===== config.mk =====
export PLATFORM = asap7
export DESIGN_NAME = baby_sequencer
export DESIGN_NICKNAME = d
export VERILOG_FILES = /design/src/rtl/baby_sequencer.sv
export SDC_FILE = /design/constraint.sdc
export NUM_CORES = 1
export LEC_CHECK = 0
export BUFFER_PORTS_ARGS = -buffer_cell BUFx2_ASAP7_75t_R
export CAP_MARGIN = 5
export CORE_ASPECT_RATIO = 1.75
export CORE_MARGIN = 1
export CORE_UTILIZATION = 59
export CORNER = BC
export CTS_CLUSTER_DIAMETER = 10
export CTS_CLUSTER_SIZE = 28
export DETAILED_ROUTE_END_ITERATION = 10
export HOLD_SLACK_MARGIN = 10.0
export PLACE_DENSITY = 0.85
export SYNTH_ARGS = -nofsm -noshare
export SYNTH_HDL_FRONTEND = slang
export SYNTH_SLANG_ARGS = --single-unit

===== constraint.sdc =====
# times in ps, capacitances in fF
create_clock -name clk -period 570 [get_ports clk]
set_input_delay 28.5 -clock clk [delete_from_list [all_inputs] [get_ports clk]]
set_output_delay 28.5 -clock clk [all_outputs]
set_load 10 [all_outputs]

===== src/rtl/baby_sequencer.sv =====
// ============================================================================
// baby_sequencer
// ----------------------------------------------------------------------------
// Control sequencer for the Manchester Baby datapath. It walks each
// instruction through INC / FETCH / DECODE / OPERAND / EXEC. While doing so it
// drives the latch strobes for CI, PI, ACC and MDR, the store write strobe and
// the enables for the shared data bus.
//
// Every bus movement is a transfer with two parts:
//   - STROBE: one cycle with the source driven and the LE/WE high.
//   - HOLD:   HOLD_CYCLES cycles with the source still driven and the LE/WE low.
// Only one source ever drives the bus, and no strobe is raised without a
// driver. All outputs are registered, so no input reaches an output
// combinationally.
//
// Parameters:
//   HOLD_CYCLES  cycles a source stays driven after its strobe falls (1..3)
//
// Ports:
//   clk        system clock, all state changes on the rising edge
//   reset      synchronous active-high reset
//   start      one-cycle pulse, leaves HALT (ignored elsewhere)
//   step_mode  1 = return to HALT after every instruction
//   stop_req   level, halt at the next instruction boundary
//   func       PI[15:13] function field
//   acc_sign   ACC[31], used by CMP
//   ci_le, pi_le, acc_le, mdr_le   latch enables, active high
//   acc_oe_n, alu_oe_n, mem_oe_n   bus driver enables, active low
//   mem_we     store write strobe, active high
//   mar_sel    store address source: 0 = CI[4:0], 1 = PI[4:0]
//   alu_a_sel  ALU A operand: 0 = CI, 1 = ACC
//   alu_op     0 INC, 1 ADD, 2 NEG, 3 SUB, 4 PASS_B
//   halted     high while in HALT
//   state_dbg  current state encoding
// ============================================================================
module baby_sequencer #(
    parameter int HOLD_CYCLES = 1
) (
    input  logic       clk,
    input  logic       reset,
    input  logic       start,
    input  logic       step_mode,
    input  logic       stop_req,
    input  logic [2:0] func,
    input  logic       acc_sign,
    output logic       ci_le,
    output logic       pi_le,
    output logic       acc_le,
    output logic       mdr_le,
    output logic       acc_oe_n,
    output logic       alu_oe_n,
    output logic       mem_oe_n,
    output logic       mem_we,
    output logic       mar_sel,
    output logic       alu_a_sel,
    output logic [2:0] alu_op,
    output logic       halted,
    output logic [3:0] state_dbg
);

    localparam logic [2:0] OP_INC  = 3'd0;
    localparam logic [2:0] OP_ADD  = 3'd1;
    localparam logic [2:0] OP_NEG  = 3'd2;
    localparam logic [2:0] OP_SUB  = 3'd3;
    localparam logic [2:0] OP_PASS = 3'd4;

    localparam logic [1:0] HOLD_LAST = 2'(HOLD_CYCLES - 1);

    typedef enum logic [3:0] {
        HALT    = 4'd0,
        INC_S   = 4'd1,
        INC_H   = 4'd2,
        FETCH_S = 4'd3,
        FETCH_H = 4'd4,
        DECODE  = 4'd5,
        OPER_S  = 4'd6,
        OPER_H  = 4'd7,
        EXEC_S  = 4'd8,
        EXEC_H  = 4'd9,
        STO_S   = 4'd10,
        STO_H   = 4'd11,
        SKIP_S  = 4'd12,
        SKIP_H  = 4'd13
    } state_t;

    state_t     state;
    state_t     next_state;
    state_t     boundary_next;
    logic [1:0] hold_cnt;
    logic       hold_last;
    logic       in_hold;
    logic       start_q;
    logic [2:0] func_q;

    logic       n_ci_le, n_pi_le, n_acc_le, n_mdr_le, n_mem_we;
    logic       n_acc_oe_n, n_alu_oe_n, n_mem_oe_n;
    logic       n_mar_sel, n_alu_a_sel, n_halted;
    logic [2:0] n_alu_op;

    // Next-state logic. The instruction boundary ("END") takes no cycle of its
    // own. Its decision is made in the last HOLD cycle, or in DECODE for the
    // CMP-not-taken case.
    always_comb begin
        next_state    = state;
        in_hold       = 1'b0;
        hold_last     = (hold_cnt == HOLD_LAST);
        boundary_next = (step_mode || stop_req) ? HALT : INC_S;

        case (state)
            INC_H, FETCH_H, OPER_H, EXEC_H, STO_H, SKIP_H: in_hold = 1'b1;
            default: in_hold = 1'b0;
        endcase

        case (state)
            HALT:    if (start_q) next_state = INC_S;
            INC_S:   next_state = INC_H;
            INC_H:   if (hold_last) next_state = FETCH_S;
            FETCH_S: next_state = FETCH_H;
            FETCH_H: if (hold_last) next_state = DECODE;
            DECODE: begin
                case (func)
                    3'd0, 3'd1, 3'd2, 3'd4, 3'd5: next_state = OPER_S;
                    3'd3:    next_state = STO_S;
                    3'd6:    next_state = acc_sign ? SKIP_S : boundary_next;
                    default: next_state = HALT;
                endcase
            end
            OPER_S:  next_state = OPER_H;
            OPER_H:  if (hold_last) next_state = EXEC_S;
            EXEC_S:  next_state = EXEC_H;
            EXEC_H:  if (hold_last) next_state = boundary_next;
            STO_S:   next_state = STO_H;
            STO_H:   if (hold_last) next_state = boundary_next;
            SKIP_S:  next_state = SKIP_H;
            SKIP_H:  if (hold_last) next_state = boundary_next;
            default: next_state = HALT;
        endcase
    end

    // The outputs are decoded from the state being entered and registered
    // alongside it, so they line up with the state without any input-to-output
    // combinational path. func_q is stable long before EXEC is entered.
    always_comb begin
        n_ci_le     = 1'b0;
        n_pi_le     = 1'b0;
        n_acc_le    = 1'b0;
        n_mdr_le    = 1'b0;
        n_mem_we    = 1'b0;
        n_acc_oe_n  = 1'b1;
        n_alu_oe_n  = 1'b1;
        n_mem_oe_n  = 1'b1;
        n_mar_sel   = 1'b0;
        n_alu_a_sel = 1'b0;
        n_alu_op    = OP_INC;
        n_halted    = (next_state == HALT);

        case (next_state)
            INC_S, SKIP_S: begin
                n_ci_le    = 1'b1;
                n_alu_oe_n = 1'b0;
            end
            INC_H, SKIP_H: n_alu_oe_n = 1'b0;
            FETCH_S: begin
                n_pi_le    = 1'b1;
                n_mem_oe_n = 1'b0;
            end
            FETCH_H: n_mem_oe_n = 1'b0;
            OPER_S: begin
                n_mdr_le   = 1'b1;
                n_mar_sel  = 1'b1;
                n_mem_oe_n = 1'b0;
            end
            OPER_H: begin
                n_mar_sel  = 1'b1;
                n_mem_oe_n = 1'b0;
            end
            EXEC_S, EXEC_H: begin
                n_alu_oe_n = 1'b0;
                case (func_q)
                    3'd0: begin
                        n_alu_op = OP_PASS;
                        n_ci_le  = (next_state == EXEC_S);
                    end
                    3'd1: begin
                        n_alu_op = OP_ADD;
                        n_ci_le  = (next_state == EXEC_S);
                    end
                    3'd2: begin
                        n_alu_op = OP_NEG;
                        n_acc_le = (next_state == EXEC_S);
                    end
                    3'd4, 3'd5: begin
                        n_alu_op    = OP_SUB;
                        n_alu_a_sel = 1'b1;
                        n_acc_le    = (next_state == EXEC_S);
                    end
                    default: n_alu_oe_n = 1'b1;
                endcase
            end
            STO_S: begin
                n_mem_we   = 1'b1;
                n_mar_sel  = 1'b1;
                n_acc_oe_n = 1'b0;
            end
            STO_H: begin
                n_mar_sel  = 1'b1;
                n_acc_oe_n = 1'b0;
            end
            default: ;
        endcase
    end

    // State, hold counter, start capture and the registered outputs.
    // start is captured only in HALT, so a pulse that arrives during an
    // instruction's last HOLD cycle is dropped.
    always_ff @(posedge clk) begin
        if (reset) begin
            state     <= HALT;
            hold_cnt  <= 2'd0;
            start_q   <= 1'b0;
            func_q    <= 3'd0;
            ci_le     <= 1'b0;
            pi_le     <= 1'b0;
            acc_le    <= 1'b0;
            mdr_le    <= 1'b0;
            mem_we    <= 1'b0;
            acc_oe_n  <= 1'b1;
            alu_oe_n  <= 1'b1;
            mem_oe_n  <= 1'b1;
            mar_sel   <= 1'b0;
            alu_a_sel <= 1'b0;
            alu_op    <= OP_INC;
            halted    <= 1'b1;
        end else begin
            state     <= next_state;
            hold_cnt  <= (in_hold && !hold_last) ? hold_cnt + 2'd1 : 2'd0;
            start_q   <= start && (state == HALT);
            if (state == DECODE) func_q <= func;
            ci_le     <= n_ci_le;
            pi_le     <= n_pi_le;
            acc_le    <= n_acc_le;
            mdr_le    <= n_mdr_le;
            mem_we    <= n_mem_we;
            acc_oe_n  <= n_acc_oe_n;
            alu_oe_n  <= n_alu_oe_n;
            mem_oe_n  <= n_mem_oe_n;
            mar_sel   <= n_mar_sel;
            alu_a_sel <= n_alu_a_sel;
            alu_op    <= n_alu_op;
            halted    <= n_halted;
        end
    end

    assign state_dbg = state;

endmodule


==> summary.txt, run 1 <==
Yosys
  – Syn_area_per_cell: 0.121 sq um
  – Syn nets: 152
  – Synth Instances: 143
  – Yosys cell types: 32
  – Seq/Total Area, Yosys: roughly two fifths
  – Cell Area, Synth: 17.4 sq um
  – Yosys reg bits: 24
  – Yosys Warn Count: 1

Global route
  – Largest net degree at the start of global routing: 14
  – Vias in the first global route: between 1000 and 1500
  – Total grt overflow: 0
  – First-pass GRT wire length: 493 um
  – Tot GR Track Use: 6.77%

CTS
  – CTS root buffer: BUFx2
  – Clock slew at reported path FFs: approximately 30 ps
  – CTS Buf Count: 3
  – H-tree depth: 1
  – CTS sink cnt: 24
  – Worst skew pair latency: about 36 ps
  – Clk buf depth: 2
  – CTS tree: done

Critical path
  – Cell family with most CP delay: simple AND/OR/NAND/NOR gates
  – Crit Path Max Fanout: 12
  – CP required: 598 ps
  – WS Path Type: reg2reg
  – Critical path depth: 7
  – Setup crit end kind: flip-flop
  – CP peak stage delay: 72 ps
  – Flop-to-flop setup slack: 323 ps
  – CP cell instances: INVx2, OR4x1, AOI211x1, NOR2x1, NAND2x1, OR2x2, AO21x1
  – Slowest-stage cell, CP: DFFHQNx1
  – Worst endpoint data arrival time: about 270 ps
  – Worst Path Buf+Inv: 1
  – Worst setup SP type: flip-flop
  – Worst R2R Path Depth: 7

STA
  – Hold Fails Final Rpt: 0
  – Highest Clock Rate: 4050 MHz
  – RSZ-0062 raised after global routing: false
  – Slew of the pin with the lowest slew margin: 76.9 ps
  – Setup_tns: 0 ps
  – Min cycle time layout: 247 ps
  – Final Max Slew Viols: 0
  – Normalized max-slew margin: 76.0%
  – Setup violators final: 0
  – Final Cycle Share: 43.3%
  – Clock Skew: between 3 and 4 ps

Cells and area
  – Area Growth Syn to Fin: 18.1%
  – Ratio of cells with drive above 1 in the final layout: 35.1%
  – Commonest non-fill, non-tap cells in the layout: BUFx2 (31), INVx1 (27), DFFHQNx1 (24), NAND2x1 (12), AND3x1 (11)
  – # diodes: 0
  – Register area: 7.00 sq um
  – Fill cell count: 185
  – Multi-input gate area: roughly 8.2 sq um
  – Most common cell after layout, fill and taps aside: BUFx2
  – Nets: 178
  – Post-Layout Cell Count: 220

Detailed routing
  – Vias per inst: 5.50
  – Remaining antenna violation count: 0
  – DRC Markers: 0
  – Initial DRC Count: 9
  – Via Count: 1210
  – Drt wl/cell: 1.31 um
  – Final wirelength: 289 um
  – First-pass DRT Iterations: 2

Place
  – Routability congestion estimate: 0.513
  – IO buf count: 26
  – Placed Instances: 214
  – Post-DP HPWL: between 200 and 250 um

Power
  – Max IR drop VDD: 0.00235 V
  – Total Power: between 100 and 150 uW
  – Lkg Pwr: 12.3 nW
  – PwrDens: 6630 nW/um^2

Die
  – Die Width: ~6.1 um
  – IO Pins: 27
  – Initial Utilization: 61.1%
  – Die Span Y: 9.18 um
  – Core ar.: 28.4 sq um
  – Placement Rows: 26
  – Die area: 56.0 sq um

Worst hold path
  – Worst hold path type: in2reg
  – Hold Path Stages: 3

Flow run
  – Max Cap Violations: 0

Status
  – Status: finished clean
## flip-flops by register name, indices dropped and copies added (netlist names)
signal / flops
alu_oe_n: 1
state_dbg: 4
mem_we: 1
pi_le: 1
hold_cnt: 2
alu_op: 3
alu_a_sel: 1
start_q: 1
ci_le: 1
mdr_le: 1
acc_le: 1
mar_sel: 1
acc_oe_n: 1
mem_oe_n: 1
halted: 1
func_q: 3
## timing repair
action | 4_1_cts | 5_1_grt
gates resized for setup | 0 | 0
endpoints found under the setup margin | 0 | 0
hold buffers | 2 | 0
endpoints found under the hold margin | 4 | 0
setup buffers | 0 | 0
## synth_stat cells (all sizes together)
| library cell | n | area [sq um] |
|---|---|---|
| OA211 | 6 | 0.700 |
| AOI211 | 1 | 0.175 |
| AND4 | 4 | 0.423 |
| OAI21 | 4 | 0.467 |
| OR4 | 1 | 0.102 |
| AND3 | 12 | 1.06 |
| AND5 | 1 | 0.117 |
| OA21 | 4 | 0.408 |
| NOR3 | 1 | 0.160 |
| OR5 | 1 | 0.117 |
| AO221 | 3 | 0.437 |
| AO22 | 1 | 0.131 |
| NAND2 | 12 | 1.05 |
| INV | 30 | 1.43 |
| XNOR2 | 1 | 0.175 |
| BUF | 7 | 0.758 |
| AO21 | 8 | 0.714 |
| OR3 | 4 | 0.365 |
| OR2 | 3 | 0.262 |
| NOR2 | 8 | 0.700 |
| AND2 | 7 | 0.612 |
| DFFHQN | 24 | 7.00 |
## through the flow
step           util [%]  hold WS [ps]  worst slack (ps)  instance area [sq um]
3_3_place_gp       70.4          40.6               328                   20.0
6_report           72.1          12.2               323                   20.5
2_1_floorplan         -          25.9               357                   17.4
3_5_place_dp       70.4          40.8               325                   20.0
5_1_grt            72.1          11.5               314                   20.5
4_1_cts            72.1          12.1               325                   20.5
## cell families after synthesis
family	Yosys count	synth area share (%)
flip-flops	24	40.3
AND/OR/NAND/NOR	54	28.6
buffers and inverters	37	12.6
AO/OA/AOI/OAI	27	17.5
XOR/XNOR	1	1.01
## report_power, final
part	internal [mW]	switching (mW)
combinational	0.0143	0.0206
clock	0.0114	0.0189
sequential	0.0676	0.00299
## worst reg2reg max path, stage by stage (launching register included)
cell and delay, ps:
DFFHQNx1 72, INVx2 19, OR4x1 49, AOI211x1 24, NOR2x1 26, NAND2x1 18
OR2x2 19, AO21x1 13
## routing by layer
layer | GRT usage [%] | vias up | wire length, um
M1 | - | 513 | -
M2 | 10.9 | 628 | 83
M3 | 16.7 | 54 | 173
M4 | 2.22 | 15 | 21
M5 | 2.12 | 0 | 10
M6 | 0 | 0 | 0
M7 | 0 | - | 0
## cell type report
type | instances | area share [%]
clock buffers | 4 | 1.64
inverters | 30 | 6.97
multi-input cells | 82 | 39.9
flip-flops and latches | 24 | 34.1
well taps | 52 | 7.40
repair buffers | 28 | 9.96
## worst paths after layout
path,end,start
worst min register to register,alu_op[2]$_SDFF_PP0_,func_q[0]$_SDFFE_PP0P_
worst max register to register,alu_oe_n$_SDFF_PP1_,state_dbg[3]$_SDFF_PP0_
worst max-delay path,alu_oe_n$_SDFF_PP1_,state_dbg[3]$_SDFF_PP0_
worst min-delay path,start_q$_SDFF_PP0_,start
No activity file was read; power rests on OpenSTA's default activity.
==> run 2, diff against run 1 <==
Settings changed: CORE_UTILIZATION 59 to 54, PLACE_DENSITY 0.85 to 0.79.
Clock period 570 ps to 240 ps, I/O delays scaled along.
==> run 2 against run 1 <==
- sequential power grew 130%
- sequential share of layout area shrank 1.8 points
- clock power up 140%
==> summary.txt, run 2 (synthesis results as in run 1) <==
Status
  – Status: finished clean

Global route
  – First-pass GRT wire length: between 400 and 500 um
  – Tot GR Track Use: 6.24%
  – Total grt overflow: 0
  – Vias in the first global route: 1225
  – Largest net degree at the start of global routing: 14

STA
  – RSZ-0062 raised after global routing: false
  – Hold Fails Final Rpt: 0
  – Clock Skew: 2.83 ps
  – Min cycle time layout: ~220 ps
  – Setup violators final: 0
  – Final Cycle Share: about nine tenths
  – Setup_tns: 0 ps
  – Final Max Slew Viols: 0
  – Highest Clock Rate: 4560 MHz
  – Normalized max-slew margin: 82.8%
  – Slew of the pin with the lowest slew margin: 55.2 ps

Power
  – PwrDens: 15200 nW/um^2
  – Max IR drop VDD: 0.00424 V
  – Lkg Pwr: 13.5 nW

Place
  – Routability congestion estimate: 0.509
  – IO buf count: 26
  – Placed Instance Area: 20.5 sq um
  – Post-DP HPWL: around 250 um

Cells and area
  – Fin area: 21.6 sq um
  – Nets: 191
  – Most common cell after layout, fill and taps aside: BUFx2
  – Area Growth Syn to Fin: 24.5%
  – Max FFs per register: 4
  – Ratio of cells with drive above 1 in the final layout: 39.8%
  – # diodes: 0
  – Commonest non-fill, non-tap cells in the layout: BUFx2 (40), INVx1 (27), DFFHQNx1 (24), NAND2x1 (12), AND3x1 (11)

Worst hold path
  – Worst hold path type: in2reg

Flow run
  – Max Cap Violations: 0

Detailed routing
  – Vias per inst: 5.43
  – DRC Markers: 0
  – Via Count: around 1300
  – Initial DRC Count: 15
  – Routed wire length on M4: 20 um
  – M3 WL: 177 um
  – Final wirelength: 308 um
  – Drt wl/cell: 1.31 um
  – Highest Signal Layer: M5
  – First-pass DRT Iterations: 4
  – Wl on M2: 88 um
  – Remaining antenna violation count: 0

Die
  – Initial Utilization: 56.6%
  – Die area: 59.7 sq um
  – IO Pins: 27
  – Die Width: approximately 6.3 um
  – Core ar.: ~31 sq um
  – Placement Rows: 27
  – Die Span Y: 9.50 um

CTS
  – Clock slew at reported path FFs: 29 ps
  – Worst skew pair latency: ~36 ps
  – Clk buf depth: 2
  – CTS tree: done
  – CTS root buffer: BUFx2
  – CTS Buf Count: 3
  – H-tree depth: 1
  – CTS sink cnt: 24
  – Post-CTS Setup Bufs: 0

Critical path
  – Setup crit end kind: flip-flop
  – Crit Path Max Fanout: 10
  – Worst setup SP type: flip-flop
  – Worst endpoint data arrival time: 257 ps
  – CP required: 277 ps
  – WS Path Type: reg2reg
run 2: timing repair:
action | CTS | global route
endpoints found under the hold margin | 10 | 0
gates resized for setup | 0 | 0
hold buffers | 11 | 0
run 2: final timing paths:
kind                                start                      end  slack, ps  cells after the start
setup reg to reg  state_dbg[2]$_SDFF_PP0_         ci_le$_SDFF_PP0_         21                      7
hold reg to reg    hold_cnt[1]$_SDFF_PP0_   hold_cnt[1]$_SDFF_PP0_         46                      1
hold / removal                      reset  state_dbg[2]$_SDFF_PP0_         12                      4
setup / recovery  state_dbg[2]$_SDFF_PP0_         ci_le$_SDFF_PP0_         21                      7
run 2: metal layers:
metal	vias up	GRT usage, %
M7	-	0
M6	0	0
M5	0	3.60
M4	23	1.98
M3	62	15.5
M2	652	8.70
M1	539	-
run 2: final cells by class:
type	instances	area (sq um)
clock buffers	4	0.335
fillers	170	9.08
inverters	30	1.43
multi-input cells	82	8.18
flip-flops and latches	24	7.00
well taps	54	1.57
repair buffers	41	3.11
run 2: through the flow:
step | hold WS [ps] | instances | setup slack, ps | power, mW | util [%]
after global routing | 11.4 | 235 | 18.0 | 0.335 | 70.4
after detailed placement | 24.3 | 220 | 21.0 | 0.258 | 66.7
final | 11.8 | 235 | 20.6 | 0.328 | 70.4
after CTS | 12.1 | 235 | 22.8 | 0.329 | 70.4
after floorplan | 9.45 | 143 | 27.1 | 0.243 | -
after global placement | 24.0 | 220 | 22.5 | 0.257 | 66.7
run 2: report_power, final:
group / switching [mW] / total, mW / internal (mW)
registers: 0.00293 / 0.163 / 0.160
clock network: 0.0452 / 0.0723 / 0.0271
logic: 0.0544 / 0.0924 / 0.0379
total: 0.103 / 0.328 / 0.225
run 2: critical path: stages, from the launching register on:
cell and delay (ps):
DFFHQNx1 61, OR2x2 29, AND2x2 17, AO221x1 21
OR3x2 34, AND3x1 17, OA211x2 21, AO21x2 18
==> run 3, diff against run 2 <==
Settings changed: CORE_ASPECT_RATIO 1.75 to unset.
==> run 3 against run 2 <==
- worst hold slack worse by 1.1 ps
- clock power shrank 1%
- die area down 1.5%
- total power is 1.1% lower
- global-route usage decreased by 0.15 points
- final cell count shrank 7.2%
- non-clock buffer count fell by 3
- clock skew rose by 1.3 ps
==> summary.txt, run 3 (synthesis results as in run 1) <==
STA
  – Slew of the pin with the lowest slew margin: 69.6 ps
  – Hold Fails Final Rpt: 0
  – Min cycle time layout: 230 ps
  – Hold WS: 10.7 ps
  – Clock Skew: a little over 4 ps
  – Highest Clock Rate: 4350 MHz
  – Final Cycle Share: 95.9%
  – RSZ-0062 raised after global routing: false
  – Setup violators final: 0
  – Final Max Slew Viols: 0
  – Normalized max-slew margin: between 70% and 80%
  – Setup_tns: 0 ps

Critical path
  – Flop-to-flop setup slack: 10 ps
  – Crit Path Max Fanout: 9
  – Most frequent CP cell: AND3x1
  – WS Path Type: reg2reg
  – Setup crit end kind: flip-flop
  – Worst r2r src: state_dbg[1]$_SDFF_PP0_
  – Crit path launch: state_dbg[1]$_SDFF_PP0_
  – Slowest-stage cell, CP: DFFHQNx1
  – CP required: 276 ps
  – Worst endpoint data arrival time: 266 ps
  – Worst setup SP type: flip-flop
  – CP peak stage delay: 69 ps
  – CP cell instances: NOR2x1, AND3x1, AO221x1, OR3x2, AND3x1, OA211x2, AO21x2

CTS
  – Post-CTS Setup Bufs: 0
  – CTS tree: done
  – Post-CTS resize count: 0
  – Hold_buf cts: 9
  – CTS root buffer: BUFx2
  – Clk buf depth: 2
  – Worst skew pair latency: around 37 ps
  – CTS Buf Count: 3
  – Clock slew at reported path FFs: roughly 31 ps
  – CTS sink cnt: 24
  – H-tree depth: 1

Global route
  – Tot GR Track Use: under 10%
  – Vias in the first global route: 1231
  – First-pass GRT wire length: 478 um
  – Largest net degree at the start of global routing: 14
  – Total grt overflow: 0

Cells and area
  – # diodes: 0
  – Nets: 188
  – Area Growth Syn to Fin: 20.4%
  – Ratio of cells with drive above 1 in the final layout: 38.8%
  – Most common cell after layout, fill and taps aside: BUFx2
  – Max FFs per register: 4
  – Final Core Density: 68.9%
  – Fin area: 20.9 sq um
  – Commonest non-fill, non-tap cells in the layout: BUFx2 (39), INVx1 (27), DFFHQNx1 (24), NAND2x1 (12), AND3x1 (11)

Die
  – IO Pins: 27
  – Die Span Y: roughly 7.7 um
  – Placement Rows: 20
  – Die Width: around 7.7 um
  – Initial Utilization: a little under three fifths
  – Die area: 58.8 sq um
  – Core ar.: 30.3 sq um

Power
  – PwrDens: 15500 nW/um^2
  – Lkg Pwr: 13.0 nW
  – Max IR drop VDD: about 0.0087 V

Detailed routing
  – Vias per inst: between 5 and 6
  – Initial DRC Count: 36
  – DRC Markers: 0
  – Drt wl/cell: 1.26 um
  – Final wirelength: roughly 270 um
  – Remaining antenna violation count: 0
  – Via Count: 1205
  – First-pass DRT Iterations: 4

Place
  – Placed Instance Area: 19.8 sq um
  – IO buf count: 26
  – Routability congestion estimate: 0.474
  – Post-DP HPWL: between 200 and 250 um

Worst hold path
  – Worst hold path type: in2reg
  – HP Start: reset

Status
  – Status: finished clean

Flow run
  – Max Cap Violations: 0
run 3: report_power, final:
part | internal, mW | switching (mW)
Clock | 0.0271 | 0.0443
Sequential | 0.161 | 0.00686
Combinational | 0.0364 | 0.0493
run 3: worst max-delay path, delay by kind of cell, from the launching register on:
family | cells | cell delay [ps]
AND/OR/NAND/NOR | 4 | 98
flip-flops | 1 | 69
AO/OA/AOI/OAI | 3 | 60
run 3: worst paths after layout:
| check | end | cells after the start |
|---|---|---|
| hold / removal | state_dbg[2]$_SDFF_PP0_ | 4 |
| hold reg to reg | alu_op[2]$_SDFF_PP0_ | 1 |
| setup reg to reg | ci_le$_SDFF_PP0_ | 7 |
| setup / recovery | ci_le$_SDFF_PP0_ | 7 |
run 3: per-stage QoR:
stage          setup slack [ps]  power (mW)  instances
4_1_cts                    11.6       0.325        217
3_5_place_dp               10.8       0.255        204
2_1_floorplan              27.1       0.243        143
3_3_place_gp               15.4       0.255        204
6_report                   9.95       0.324        218
5_1_grt                    5.44       0.333        218
run 3: layer usage:
metal / global-route usage, % / wire length, um
M3: 12.8 / 132
M7: 0 / 0
M2: 12.5 / 103
M5: 2.60 / 12
M4: 1.77 / 25
M6: 0 / 0
run 3: final cells by class:
| class | count | area (sq um) |
|---|---|---|
| multi-input cells | 82 | 8.18 |
| flip-flops and latches | 24 | 7.00 |
| well taps | 40 | 1.17 |
| repair buffers | 38 | 2.80 |
| fillers | 169 | 9.42 |
| inverters | 30 | 1.43 |
| clock buffers | 4 | 0.335 |
